--- config.mk ---
export PLATFORM = asap7
export DESIGN_NAME = lookup_rr_arbiter
export DESIGN_NICKNAME = d
export VERILOG_FILES = /design/src/rtl/lookup_rr_arbiter_pkg.sv /design/src/rtl/lookup_rr_arbiter_rr_pick.sv /design/src/rtl/lookup_rr_arbiter.sv
export SDC_FILE = /design/constraint.sdc
export NUM_CORES = 1
export LEC_CHECK = 0
export BUFFER_PORTS_ARGS = -buffer_cell BUFx2_ASAP7_75t_R
export CAP_MARGIN = 20
export CORE_UTILIZATION = 46
export CORNER = WC
export DETAILED_ROUTE_END_ITERATION = 8
export HOLD_SLACK_MARGIN = 10.0
export PLACE_DENSITY = 0.72
export SLEW_MARGIN = 5
export SYNTH_ARGS = -nofsm -noshare
export SYNTH_HDL_FRONTEND = slang
export SYNTH_SLANG_ARGS = --single-unit
--- constraint.sdc ---
# times in ps, capacitances in fF
create_clock -name clk -period 421 [get_ports clk]
set_input_delay 42.1 -clock clk [delete_from_list [all_inputs] [get_ports clk]]
set_output_delay 42.1 -clock clk [all_outputs]
set_load 1 [all_outputs]
--- src/rtl/lookup_rr_arbiter_pkg.sv ---
// Shared types and helpers for the NoC output-port round-robin arbiter.
// Holds the FSM state encoding and the one-hot to binary index conversion.
package noc_arb_pkg;

  // Widest request vector the index helper handles; NUM_REQ must not exceed it.
  localparam int ARB_MAX_REQ   = 64;
  localparam int ARB_MAX_IDX_W = 6;

  typedef enum logic {
    ARB_IDLE   = 1'b0,
    ARB_LOCKED = 1'b1
  } arb_state_t;

  // Callers zero-extend their vector to ARB_MAX_REQ bits and truncate the
  // result to their own index width. An all-zero input yields index 0.
  function automatic logic [ARB_MAX_IDX_W-1:0] onehot2idx(
    input logic [ARB_MAX_REQ-1:0] onehot
  );
    logic [ARB_MAX_IDX_W-1:0] idx;
    idx = '0;
    for (int k = 0; k < ARB_MAX_REQ; k++) begin
      if (onehot[k]) idx = idx | ARB_MAX_IDX_W'(k);
    end
    return idx;
  endfunction

endpackage

--- src/rtl/lookup_rr_arbiter_rr_pick.sv ---
// Combinational rotate-priority pick: first requester at or after ptr_i,
// wrapping at N (not at a power of two) back to channel 0.
module rr_pick
  import noc_arb_pkg::*;
#(
  parameter int N  = 4,
  parameter int IW = (N > 1) ? $clog2(N) : 1
) (
  input  logic [N-1:0]  req_i,
  input  logic [IW-1:0] ptr_i,
  output logic          any_o,
  output logic [N-1:0]  win_onehot_o,
  output logic [IW-1:0] win_idx_o
);

  logic [N-1:0] hi_mask;
  logic [N-1:0] hi_req;
  logic [N-1:0] pick_src;

  // Requests at or above the pointer take precedence; if there are none the
  // scan has wrapped and the lowest requester overall wins.
  always_comb begin
    hi_mask = '0;
    for (int k = 0; k < N; k++) begin
      hi_mask[k] = (k >= int'(ptr_i));
    end
    hi_req   = req_i & hi_mask;
    pick_src = (|hi_req) ? hi_req : req_i;
  end

  assign any_o        = |req_i;
  assign win_onehot_o = pick_src & (~pick_src + N'(1));
  assign win_idx_o    = IW'(onehot2idx(ARB_MAX_REQ'(win_onehot_o)));

endmodule

--- src/rtl/lookup_rr_arbiter.sv ---
// Round-robin packet arbiter for one router output port; holds each grant until
// the granted channel's last flit transfers. Optional err output: ARB_ERR_EN.
module lookup_rr_arbiter
  import noc_arb_pkg::*;
#(
  parameter  int NUM_REQ = 4,
  localparam int IDX_W   = (NUM_REQ > 1) ? $clog2(NUM_REQ) : 1
) (
  input  logic               clk,
  input  logic               reset,
  input  logic [NUM_REQ-1:0] req_i,
  input  logic [NUM_REQ-1:0] last_i,
  input  logic               out_ready,
  output logic               gnt_valid,
  output logic [NUM_REQ-1:0] gnt_onehot,
  output logic [IDX_W-1:0]   gnt_idx
`ifdef ARB_ERR_EN
  ,
  output logic               err
`endif
);

  arb_state_t         state_q;
  logic [IDX_W-1:0]   rr_ptr_q;
  logic [IDX_W-1:0]   rr_ptr_d;
  logic [IDX_W-1:0]   gnt_idx_q;
  logic [NUM_REQ-1:0] gnt_oh_q;

  logic               pick_any;
  logic [NUM_REQ-1:0] pick_oh;
  logic [IDX_W-1:0]   pick_idx;

  logic               gnt_req;
  logic               gnt_last;
  logic               xfer;
  logic               xfer_last;

  rr_pick #(
    .N  (NUM_REQ),
    .IW (IDX_W)
  ) u_rr_pick (
    .req_i        (req_i),
    .ptr_i        (rr_ptr_q),
    .any_o        (pick_any),
    .win_onehot_o (pick_oh),
    .win_idx_o    (pick_idx)
  );

  // Handshake: a flit moves on an edge where the granted channel's req_i
  // (valid) and out_ready are both high; neither side waits for the other,
  // and last_i is only meaningful while its req_i is set.
  assign gnt_req   = |(req_i & gnt_oh_q);
  assign gnt_last  = |(last_i & gnt_oh_q);
  assign xfer      = (state_q == ARB_LOCKED) & gnt_req & out_ready;
  assign xfer_last = xfer & gnt_last;

  assign rr_ptr_d = (gnt_idx_q == IDX_W'(NUM_REQ - 1)) ? '0 : gnt_idx_q + IDX_W'(1);

  // gnt_idx_q keeps the last winner through IDLE so the mux select stays put.
  always_ff @(posedge clk or posedge reset) begin
    if (reset) begin
      state_q   <= ARB_IDLE;
      rr_ptr_q  <= '0;
      gnt_oh_q  <= '0;
      gnt_idx_q <= '0;
    end else begin
      case (state_q)
        ARB_IDLE: begin
          if (pick_any) begin
            gnt_oh_q  <= pick_oh;
            gnt_idx_q <= pick_idx;
            state_q   <= ARB_LOCKED;
          end
        end
        ARB_LOCKED: begin
          if (xfer_last) begin
            gnt_oh_q <= '0;
            rr_ptr_q <= rr_ptr_d;
            state_q  <= ARB_IDLE;
          end
        end
        default: begin
          gnt_oh_q <= '0;
          state_q  <= ARB_IDLE;
        end
      endcase
    end
  end

  assign gnt_valid  = (state_q == ARB_LOCKED);
  assign gnt_onehot = gnt_oh_q;
  assign gnt_idx    = gnt_idx_q;

`ifdef ARB_ERR_EN
  logic err_q;
  logic err_d;

  assign err_d = ((state_q == ARB_LOCKED) & ~gnt_req) | (|(last_i & ~req_i));

  always_ff @(posedge clk or posedge reset) begin
    if (reset) begin
      err_q <= 1'b0;
    end else begin
      err_q <= err_d;
    end
  end

  assign err = err_q;
`endif

endmodule

After elaboration in Yosys (flattened, before gate mapping)
Cells that the tools add are included.
{ "classes": {"addsub": 2, "order_cmp": 3, "eq_ne": 3, "mux": 11, "bitwise_logic": 9, "reduce_logical": 7} }
{ "op_table": {"columns": ["cell", "n"], "rows": [
  ["4-bit bitwise AND", 4],
  ["4-bit OR reduction", 4],
  ["4-bit two-way mux", 3],
  ["4-bit case mux with 2 select lines", 1],
  ["2-bit two-way mux", 3],
  ["2-bit AND reduction", 3],
  ["4-bit by 1-bit adder with 4-bit output, second input constant", 1],
  ["1-bit by 2-bit >= comparator with 1-bit output, first input constant", 2],
  ["4-bit NOT", 1],
  ["1-bit bitwise AND", 3],
  ["1-bit two-way mux", 3],
  ["2-bit by 1-bit adder with 2-bit output, second input constant", 1],
  ["2-bit equality test, second input constant", 1],
  ["2-bit >= comparator, first input constant", 1],
  ["2-bit by 1-bit inequality test with 1-bit output, second input constant", 1],
  ["2-bit inequality test, second input constant", 1],
  ["1-bit case mux with 2 select lines", 1],
  ["1-bit NOT", 1]
]} }
{ "totals": {"ff_bits": 9, "input_bits": 11, "out_inout_bits": 7, "wordCells": 39} }

Depth between registers and ports, before layout
Gate-level depths: netlist (run 1).
{ "depth": {"ltp_word": 10, "ltp_mapped": 6, "depth_no_buf": 5} }

By module
A second synthesis (run 1) with hierarchy kept.
{ "hier_totals": {"hier_cells": 83, "area_unflattened_um2": 10.862} }
{ "modules_own_cells": {"columns": ["mod", "instances", "cells_per_inst", "area_per_inst_um2", "seq_area_each_um2"], "rows": [
  ["lookup_rr_arbiter", 1, 50, 7.203, 3.412],
  ["rr_pick", 1, 33, 3.660, 0.000]
]} }

Least setup slack after synthesis (run 1)
OpenSTA, ideal clock, no wires.
{ "synth_timing": {"kind": "reg2reg", "start": "reg state_q, in the netlist gnt_valid", "end": "reg rr_ptr_q[1]", "setup_ps": 34.0, "arrival_time_ps": 282.2, "required_ps": 387.0, "slack_ps": 104.7, "stages_incl_launch_ff": 7, "n_path_buf": 1, "period_less_slack_ps": 316.3, "cell_sequence": "DFFASRHQNx1 INVx2 NAND2x1 AO221x1 BUFx6f NAND2x1 OA21x2"} }
{ "synth_between": {"elab_chain_cells": 4} }
{ "synth_rtl": {"columns": ["item", "line", "text"], "rows": [
  ["start: declaration", "lookup_rr_arbiter.sv:23", "arb_state_t state_q;"],
  ["start signal: assignment", "lookup_rr_arbiter.sv:62", "state_q <= ARB_IDLE;"],
  ["start signal: assignment", "lookup_rr_arbiter.sv:72", "state_q <= ARB_LOCKED;"],
  ["start signal: assignment", "lookup_rr_arbiter.sv:79", "state_q <= ARB_IDLE;"],
  ["1-bit bitwise AND (2 in series)", "lookup_rr_arbiter.sv:54", "assign xfer = (state_q == ARB_LOCKED) & gnt_req & out_ready;"],
  ["1-bit bitwise AND", "lookup_rr_arbiter.sv:55", "assign xfer_last = xfer & gnt_last;"],
  ["2-bit AND reduction (no line) (*)", null, null],
  ["end signal: assignment", "lookup_rr_arbiter.sv:78", "rr_ptr_q <= rr_ptr_d;"],
  ["end: declaration", "lookup_rr_arbiter.sv:24", "logic [IDX_W-1:0] rr_ptr_q;"]
]} }
Mark *: on every way between the ends. The rest lies on a longest branch, timed or not.
A chain may end at the register's enable or synchronous reset.

Worst setup path in the final report (run 1)
{ "layout_timing": {"start": "reg state_q, in the netlist gnt_valid", "end": "reg gnt_oh_q[1], in the netlist gnt_onehot[1]"} }
{ "layout_between": {"elab_chain_cells": 5, "word_cells_on_any_way": 8, "classes_between": "eq/ne (2); mux (1); bitwise (4); reduce/logical (1)"} }
{ "layout_rtl": {"columns": ["item", "line", "text"], "rows": [
  ["1-bit bitwise AND (2 in series)", "lookup_rr_arbiter.sv:54", null],
  ["1-bit bitwise AND", "lookup_rr_arbiter.sv:55", null],
  ["2-bit by 1-bit inequality test with 1-bit output (no line)", null, null],
  ["2-bit AND reduction (no line)", null, null],
  ["end signal: assignment", "lookup_rr_arbiter.sv:70", "gnt_oh_q <= pick_oh;"],
  ["end: declaration", "lookup_rr_arbiter.sv:27", "logic [NUM_REQ-1:0] gnt_oh_q;"]
]} }
Parallel ways exist; a longest one is shown, timed or not.

==> qor.csv, run 1 <==
metric;value;unit
status;finished clean;
fmax;2866;MHz
cell accounting for the most synthesized area;DFFASRHQNx1;
crit-path cells;INVx2 -> NAND2x1 -> AO221x1 -> AND3x1 -> AO21x1;
Placer Congestion;0.4944;
Hold Crit Class;in -> reg;
largest net degree at the start of global routing;10;
CP endpoint kind;flip-flop;
Num CTS Buffers;3;
Max FO, Critical Path;9;
Worst R2R Path Depth;5;
Detailed Place HPWL;143.8;µm
Max VDD drop;0.002690;V
Yosys reg bits;9;
synth top area cells;DFFASRHQNx1, AO21x1, AOI22x1, INVx1, NAND2x1;
Vias;728;
most frequent cell after synthesis;AO21x1;
Yosys warning count;1;
CTS tree;built;
dpl ws;77.36;ps
Area growth syn-to-layout;29.49;%
top-area cell type share of the netlist area;38.55;%
Adder-Cell Fraction of Synth Area;0;%
DRT M2 WL;65;µm
period utilization;82.89;%
final setup fails;0;
Final WS setup;72.04;ps
Post-synth top flop;DFFASRHQNx1;
Post-synth top cells;AO21x1, DFFASRHQNx1, INVx1, AOI22x1, INVx2;
unique cell type count in the Yosys netlist;23;
Pwr Total;114.0;µW
worst reg2reg path startpoint;gnt_valid$_DFF_PP0_;
setup_tns;0;ps
Pleak;0.1029;µW
post-synthesis xor/xnor area fraction;1.812;%
DR WL M4;21;µm
signal arrival time at the worst endpoint;380;ps
H-tree depth;1;
DR WL/cell;1.520;µm
vias per cell;5.919;
number of max-cap violations;0;
min Tclk post-route;349.0;ps
share of layout cells above drive strength 1;36.56;%
cts repair resizes;0;
Clk Latency, worst-skew pair;58;ps
Compound-Gate Fraction of Synth Area;33.77;%
Nets;105;
clk slew on worst S/H paths;32;ps
WHS Endpoint;gnt_onehot[0]$_DFFE_PP0P_;
RSZ-0062 raised after global routing;false;
relative slew slack;61.22;%
Simple-Gate Fraction of Synth Area;13.67;%
antenna viol nets, final;0;
total core area;17.50;µm²
clock tree buffer depth;2;
die height;6.386;µm
row count;15;
Synth Area per Inst;0.1341;µm²
drt first pass iters;2;
HP Start;req_i[0];
area of the multi-input gates;4.359;µm²
R2R setup slack;72;ps
async set-reset flop share out of synthesis;100.0;%
vias in the first global route;681;
CTS Sinks;9;
drc violations;0;
Req. time, crit path;452;ps
DIE AREA;40.78;µm²
DR iter-0 viols;12;
synthesized cell area;8.850;µm²
Die X;6.386;µm
crit-path leading delay family;flip-flops;
worst setup path class;reg -> reg;
initial core utilization;50.58;%
Worst Hold Depth;2;
IO Port Bufs;17;
M3 Routed Length;94;µm
worst clock skew;4.428;ps
total track usage;5.856;%
first-pass GRT wire length;306;µm
reg2reg end;gnt_onehot[1]$_DFFE_PP0P_;
CTS Hold Bufs;1;
Root Buffer;BUFx2;
post-CTS setup buffers;0;
main combinational cell family by area after synthesis;compound AO/OA/AOI/OAI gates;
Syn Inst Count;66;
startpoint class of the critical path;flip-flop;
total gr overflow;0;
Fill cells;102;
Util after Layout;65.50;%
post-synthesis sequential area ratio;38.55;%
wirelength, routed;187;µm
final hold vios;0;
Storage cell area;3.412;µm²
Power per Cell Area;9945;nW/µm²
Worst-Margin Slew;124.1;ps
n_diodes;0;
Ports;18;
fin. max-slew vios;0;
CP max stage delay;112;ps
Worst Path Buf+Inv;1;
Max stage delay cell, worst path;DFFASRHQNx1;
sequential cells by signal, summed over array words and instances, names as in the netlist:
signal / count
gnt_onehot: 4
gnt_valid: 1
gnt_idx: 2
rr_ptr_q: 2
how the worst max path moves through the flow:
stage                   startpoint                         to  slack (ps)  cells past startpoint
4_1_cts        gnt_valid$_DFF_PP0_  gnt_onehot[1]$_DFFE_PP0P_          76                      5
6_report       gnt_valid$_DFF_PP0_  gnt_onehot[1]$_DFFE_PP0P_          72                      5
3_3_place_gp   gnt_valid$_DFF_PP0_    rr_ptr_q[1]$_DFFE_PP0P_          78                      5
3_5_place_dp   gnt_valid$_DFF_PP0_  gnt_onehot[1]$_DFFE_PP0P_          77                      5
5_1_grt        gnt_valid$_DFF_PP0_  gnt_onehot[1]$_DFFE_PP0P_          62                      5
2_1_floorplan  gnt_valid$_DFF_PP0_    rr_ptr_q[1]$_DFFE_PP0P_         105                      6
area by class of cell:
type	count	share of cell area, %
inverters	14	5.980
tie cells	9	3.435
clock buffers	4	3.690
multi-input cells	39	38.04
flip-flops and latches	9	29.77
repair buffers	18	11.45
well taps	30	7.634
cells in the final DEF, fill, tap and decap left out, types with 3 or more instances in the layout:
cell type,instances
BUFx2,21
AO21x1,10
INVx1,9
DFFASRHQNx1,9
TIEHIx1,9
INVx2,5
AOI22x1,5
NAND2x1,4
OA21x2,3
AND3x1,3
cell families after synthesis:
family / after synthesis
compound gates: 26
xor+xnor: 1
buf+inv: 17
other cells: 1
simple gates: 12
flops: 9
where the power goes:
group / leakage [µW] / switching, µW / internal (µW) / total [µW]
Sequential: 0.0219 / 9.50 / 30.6 / 40.1
Combinational: 0.0739 / 25.8 / 26.9 / 52.8
Clock: 0.00707 / 7.65 / 13.4 / 21.1
Total: 0.103 / 43.0 / 70.9 / 114
per-layer routing:
| layer | vias up | share of wire (%) | track usage [%] |
|---|---|---|---|
| M1 | 267 | - | - |
| M2 | 392 | 35 | 12.80 |
| M3 | 62 | 50 | 11.40 |
| M4 | 7 | 11 | 2.755 |
| M5 | 0 | 3.2 | 1.773 |
| M6 | 0 | 0 | 0 |
| M7 | - | 0 | 0 |
per-stage QoR:
step / hold slack (ps) / cell area, µm² / std cells
3_3_place_gp: 77.50 / 10.96 / 118
2_1_floorplan: 43.62 / 9.200 / 74
6_report: 30.63 / 11.46 / 123
3_5_place_dp: 79.18 / 10.96 / 118
5_1_grt: 27.92 / 11.46 / 123
4_1_cts: 28.19 / 11.46 / 123
No activity file was read; power rests on OpenSTA's default activity.
==> run 2, diff against run 1 <==
- clock period: 421 -> 340 ps (I/O delays scaled with it)
==> qor.csv, run 2 (same netlist as run 1, synthesis figures left out) <==
metric;value;unit;change
status;finished clean;;
final hold vios;0;;unchanged
Worst Hold Depth;2;;unchanged
Detailed Place HPWL;135.7;µm;-5.6%
CTS Sinks;9;;unchanged
max FFs per register;4;;unchanged
DR WL/cell;1.365;µm;-10%
setup_tns;0;ps;unchanged
post-CTS setup buffers;0;;unchanged
CTS tree;built;;
total gr overflow;0;;unchanged
vias in the first global route;686;;+0.73%
fin. max-slew vios;0;;unchanged
final instance area;11.56;µm²;+0.89%
number of max-cap violations;0;;unchanged
worst reg2reg path startpoint;gnt_onehot[3]$_DFFE_PP0P_;;
RSZ-0062 raised after global routing;false;;
total core area;17.50;µm²;unchanged
first-pass GRT wire length;290;µm;-5.2%
DR iter-0 viols;25;;+13
clk slew on worst S/H paths;29;ps;-3 ps
worst clock skew;5.197;ps;+0.7686 ps
hold slack;21.14;ps;-9.490 ps
Pwr Total;134.3;µW;+18%
clock tree buffer depth;2;;unchanged
initial core utilization;50.58;%;unchanged
DR WL M4;14;µm;-33%
Ports;18;;unchanged
DRT M2 WL;67;µm;+3.1%
antenna viol nets, final;0;;unchanged
Clk Latency, worst-skew pair;58;ps;about the same
Storage cell area;3.412;µm²;unchanged
Root Buffer;BUFx2;;
Area growth syn-to-layout;30.64;%;
CP endpoint kind;flip-flop;;
DIE AREA;40.78;µm²;unchanged
Vias;676;;-7.1%
fmax;3212;MHz;+12%
die height;6.386;µm;unchanged
most frequent cells in the layout;BUFx2, AO21x1, INVx1, DFFASRHQNx1, TIEHIx1;;
Power per Cell Area;11620;nW/µm²;+17%
row count;15;;unchanged
IO Port Bufs;17;;unchanged
Worst R2R Path Depth;5;;unchanged
Num CTS Buffers;3;;unchanged
final setup fails;0;;unchanged
Max VDD drop;0.003269;V;+22%
signal arrival time at the worst endpoint;342;ps;-38 ps
share of layout cells above drive strength 1;39.58;%;+3.0 points
total track usage;5.715;%;-0.14 points
drc violations;0;;unchanged
Placer Congestion;0.4828;;-2.3%
area of the multi-input gates;4.374;µm²;+0.33%
Req. time, crit path;371;ps;-82 ps
n_diodes;0;;unchanged
Worst-Margin Slew;117.8;ps;-6.300 ps
R2R setup slack;29;ps;-43 ps
M3 Routed Length;79;µm;-16%
CP startpoint;gnt_onehot[3]$_DFFE_PP0P_;;
Max FO, Critical Path;9;;unchanged
HP Start;req_i[0];;
relative slew slack;63.19;%;+2.0 points
commonest non-fill, non-tap cell in the layout;BUFx2;;
largest net degree at the start of global routing;10;;unchanged
period utilization;91.58;%;+8.7 points
Nets;108;;+2.9%
Fill cells;118;;+16%
H-tree depth;1;;unchanged
vias per cell;5.365;;-9.4%
wirelength, routed;172;µm;-8.0%
drt first pass iters;3;;+1
Hold Crit Class;in -> reg;;
worst setup path class;reg -> reg;;
Die X;6.386;µm;unchanged
Pleak;0.1040;µW;+1.1%
placed cell area;11.18;µm²;+2.0%
startpoint class of the critical path;flip-flop;;
min Tclk post-route;311.4;ps;-37.60 ps
run 2: cell types whose count changed in the layout (fill, tap and decap cells not counted):
cell / change
AO221x1: -1
BUFx10: -1
AO221x2: +1
BUFx2: +4
run 2: per-layer routing:
metal | share of wire, % | track usage (%) | vias to the layer above
M1 | - | - | 273
M2 | 39 | 12.35 | 349
M3 | 46 | 10.55 | 42
M4 | 8.1 | 1.735 | 12
M5 | 6.4 | 3.650 | 0
M6 | 0 | 0 | 0
M7 | 0 | 0 | -
run 2: power by group:
group | switching, µW | internal [µW]
Clock | 8.58 | 9.23
Sequential | 9.66 | 37.9
Combinational | 33.3 | 35.5
Total | 51.6 | 82.7
run 2: timing repair:
action / 4_1_cts / 5_1_grt
gates resized for setup: 0 / 1
endpoints found under the setup margin: 0 / 2
hold buffers: 1 / 0
endpoints found under the hold margin: 9 / 0
run 2: final timing paths:
check                                             to
setup / recovery             rr_ptr_q[0]$_DFFE_PP0P_
hold / removal             gnt_onehot[0]$_DFFE_PP0P_
setup reg to reg             rr_ptr_q[0]$_DFFE_PP0P_
hold reg to reg               gnt_idx[1]$_DFFE_PP0P_
max in group asynchronous     gnt_idx[1]$_DFFE_PP0P_
min in group asynchronous  gnt_onehot[1]$_DFFE_PP0P_
run 2: cell type report:
class / instances / area share, %
clock buffers: 4 / 2.522
inverters: 14 / 5.927
multi-input cells: 39 / 37.83
flip-flops and latches: 9 / 29.51
well taps: 30 / 7.566
tie cells: 9 / 3.405
repair buffers: 21 / 13.24
run 2: worst max-delay path: stages, from the launching register on:
cell and delay [ps]:
DFFASRHQNx1 95, INVx2 29, AOI22x1 22, AO221x2 78, NAND2x1 24, OA21x2 37
run 2: metrics by stage:
stage                     setup WS, ps  std cells  util (%)
after floorplan                  23.74         74         -
after global placement           12.54        121     63.92
after detailed placement         10.93        121     63.92
after CTS                        8.215        126     66.00
after global routing             15.18        126     66.08
final                            28.64        126     66.08
==> run 3, diff against run 2 <==
- PLACE_DENSITY: 0.72 -> 0.7
- SYNTH_HIERARCHICAL: not set -> 1
- SYNTH_MINIMUM_KEEP_SIZE: not set -> 0
==> qor.csv, run 3 <==
metric;value;unit;change
n_diodes;0;;unchanged
Worst R2R Path Depth;5;;unchanged
clock tree buffer depth;2;;unchanged
worst clock skew;3.550;ps;-1.647 ps
drt first pass iters;3;;unchanged
sw frac;31.55;%;-6.8 points
Worst-Margin Slew;113.8;ps;-4.017 ps
Ports;18;;unchanged
post-synthesis sequential area ratio;31.41;%;-7.1 points
status;finished clean;;
synth top area cells;DFFASRHQNx1, AOI22x1, AO21x1, OA21x2, AO32x1;;
Max FO, Critical Path;8;;-1
Fill cells;131;;+11%
DIE AREA;47.05;µm²;+15%
dpl ws;17.78;ps;+6.856 ps
Root Buffer;BUFx2;;
final setup fails;0;;unchanged
Syn Inst Count;83;;+26%
Post-synth top cells;DFFASRHQNx1, AO21x1, INVx1;;
share of layout cells above drive strength 1;49.06;%;+9.5 points
row count;17;;+2
DR WL/cell;1.386;µm;+1.5%
Detailed Place HPWL;156.4;µm;+15%
relative slew slack;64.45;%;+1.3 points
die height;6.859;µm;+7.4%
final hold vios;0;;unchanged
antenna viol nets, final;0;;unchanged
post-synthesis xor/xnor area fraction;1.477;%;-0.34 points
Area growth syn-to-layout;18.26;%;
Nets;118;;+9.3%
drc violations;0;;unchanged
number of max-cap violations;0;;unchanged
CP endpoint kind;flip-flop;;
commonest non-fill, non-tap cell in the layout;BUFx2;;
cell accounting for the most synthesized area;DFFASRHQNx1;;
Hold Crit Class;in -> async;;
min Tclk post-route;328.1;ps;+16.75 ps
DR iter-0 viols;26;;+4.0%
Inst Count DP;135;;+12%
vias in the first global route;834;;+22%
initial core utilization;49.24;%;-1.3 points
most frequent cell after synthesis;DFFASRHQNx1;;
top-area cell type share of the netlist area;31.41;%;-7.1 points
fmax;3048;MHz;-5.1%
total core area;22.06;µm²;+26%
RSZ-0062 raised after global routing;false;;
period utilization;96.50;%;+4.9 points
clk slew on worst S/H paths;26;ps;-3 ps
Compound-Gate Fraction of Synth Area;37.85;%;+4.1 points
signal arrival time at the worst endpoint;376;ps;+34 ps
max FFs per register;4;;unchanged
wirelength, routed;194;µm;+13%
Placer Congestion;0.4730;;-2.0%
vias per cell;5.971;;+11%
most frequent cells in the layout;BUFx2, DFFASRHQNx1, TIEHIx1, INVx2, AO21x1;;
startpoint class of the critical path;flip-flop;;
Max VDD drop;0.001517;V;-54%
Comb power frac;27.7;%;-24 points
total gr overflow;0;;unchanged
Req. time, crit path;388;ps;+18 ps
Pleak;0.1441;µW;+39%
total track usage;5.581;%;-0.13 points
Simple-Gate Fraction of Synth Area;8.993;%;-4.7 points
R2R setup slack;12;ps;-17 ps
Psw;15.80;µW;-69%
first-pass GRT wire length;346;µm;+19%
CTS tree;built;;
synthesized cell area;10.86;µm²;+23%
non-filler instance count after layout;140;;+11%
Final WS setup;11.89;ps;-16.75 ps
async set-reset flop share out of synthesis;100.0;%;unchanged
Adder-Cell Fraction of Synth Area;0;%;unchanged
Clk Latency, worst-skew pair;56;ps;-2 ps
Die X;6.859;µm;+7.4%
unique cell type count in the Yosys netlist;25;;+8.7%
H-tree depth;1;;unchanged
Vias;836;;+24%
worst setup path class;reg -> reg;;
IO Port Bufs;17;;unchanged
clock share of power;34.4;%;+21 points
Num CTS Buffers;3;;unchanged
worst reg2reg path startpoint;rr_ptr_q[1]$_DFFE_PP0P_;;
Synth Area per Inst;0.1309;µm²;-2.4%
main combinational cell family by area after synthesis;compound AO/OA/AOI/OAI gates;;
Yosys warning count;33;;+32
Power per Cell Area;3899;nW/µm²;-66%
sequential power share;37.8;%;+2.4 points
Post-synth top flop;DFFASRHQNx1;;
Int Power;34.14;µW;-59%
cts repair resizes;0;;unchanged
CTS Sinks;9;;unchanged
post-CTS setup buffers;0;;unchanged
Yosys reg bits;9;;unchanged
fin. max-slew vios;0;;unchanged
reg2reg end;gnt_onehot[0]$_DFFE_PP0P_;;
largest net degree at the start of global routing;10;;unchanged
-- run 3: worst max path at each step --
stage,from,end,slack [ps],cells after the start
after floorplan,rr_ptr_q[1]$_DFFE_PP0P_,gnt_onehot[0]$_DFFE_PP0P_,-15,8
after global placement,rr_ptr_q[1]$_DFFE_PP0P_,gnt_onehot[0]$_DFFE_PP0P_,15,5
after detailed placement,rr_ptr_q[1]$_DFFE_PP0P_,gnt_onehot[0]$_DFFE_PP0P_,18,5
after CTS,rr_ptr_q[1]$_DFFE_PP0P_,gnt_onehot[0]$_DFFE_PP0P_,14,5
after global routing,rr_ptr_q[1]$_DFFE_PP0P_,gnt_onehot[0]$_DFFE_PP0P_,7,5
final,rr_ptr_q[1]$_DFFE_PP0P_,gnt_onehot[0]$_DFFE_PP0P_,12,5
-- run 3: metrics by stage --
| step | TNS, ps | instance area (µm²) | power, µW | hold slack [ps] | util [%] |
|---|---|---|---|---|---|
| finish | 0 | 12.85 | 50.08 | 25.70 | 58.23 |
| global route | 0 | 12.85 | 52.11 | 30.47 | 58.23 |
| CTS | 0 | 12.85 | 50.42 | 26.96 | 58.23 |
| detailed placement | 0 | 12.48 | 33.09 | 69.58 | 56.58 |
| global placement | 0 | 12.48 | 33.06 | 68.37 | 56.58 |
| floorplan | -15.31 | 11.24 | 31.61 | 35.52 | - |
-- run 3: cell families after synthesis --
| kind of cell | count (synthesis) |
|---|---|
| compound gates | 35 |
| buf+inv | 26 |
| simple gates | 11 |
| flops | 9 |
| xor+xnor | 1 |
| other cells | 1 |
-- run 3: what timing repair did --
item / in CTS / in global routing
endpoints found under the hold margin: 9 / 0
hold buffers: 1 / 0
setup endpoints to repair: 0 / 0
-- run 3: area by class of cell --
| type | instances | area, µm² | share of cell area, % |
|---|---|---|---|
| Clock buffer | 4 | 0.2916 | 2.270 |
| Inverter | 15 | 0.9040 | 7.037 |
| Multi-Input combinational cell | 47 | 5.249 | 40.86 |
| Sequential cell | 9 | 3.412 | 26.56 |
| Tap cell | 34 | 0.9914 | 7.718 |
| Tie cell | 9 | 0.3937 | 3.065 |
| Timing Repair Buffer | 22 | 1.604 | 12.49 |
-- run 3: power by group through the flow --
stage | Sequential [µW] | Clock (µW) | Combinational, µW
2_1_floorplan | 19.3 | 0 | 12.3
3_3_place_gp | 19.4 | 0 | 13.7
3_5_place_dp | 19.4 | 0 | 13.7
4_1_cts | 18.9 | 17.6 | 13.9
5_1_grt | 19.0 | 18.4 | 14.7
6_report | 18.9 | 17.2 | 13.9
-- run 3: per-layer routing --
layer	wire length, µm	part of all wire, %	track usage, %	up-vias
M3	93	48	10.61	67
M2	77	40	12.94	441
M1	-	-	-	321
M4	16	8.2	1.544	7
M5	7	3.6	2.189	0
M6	0	0	0	0
M7	0	0	0	-
-- run 3: worst max-delay path, cell delays in order, from the launching register on --
cell and delay, ps:
DFFASRHQNx1 107, INVx2 54, INVx8 23, AO22x2 42, OA211x2 47, AO32x1 46
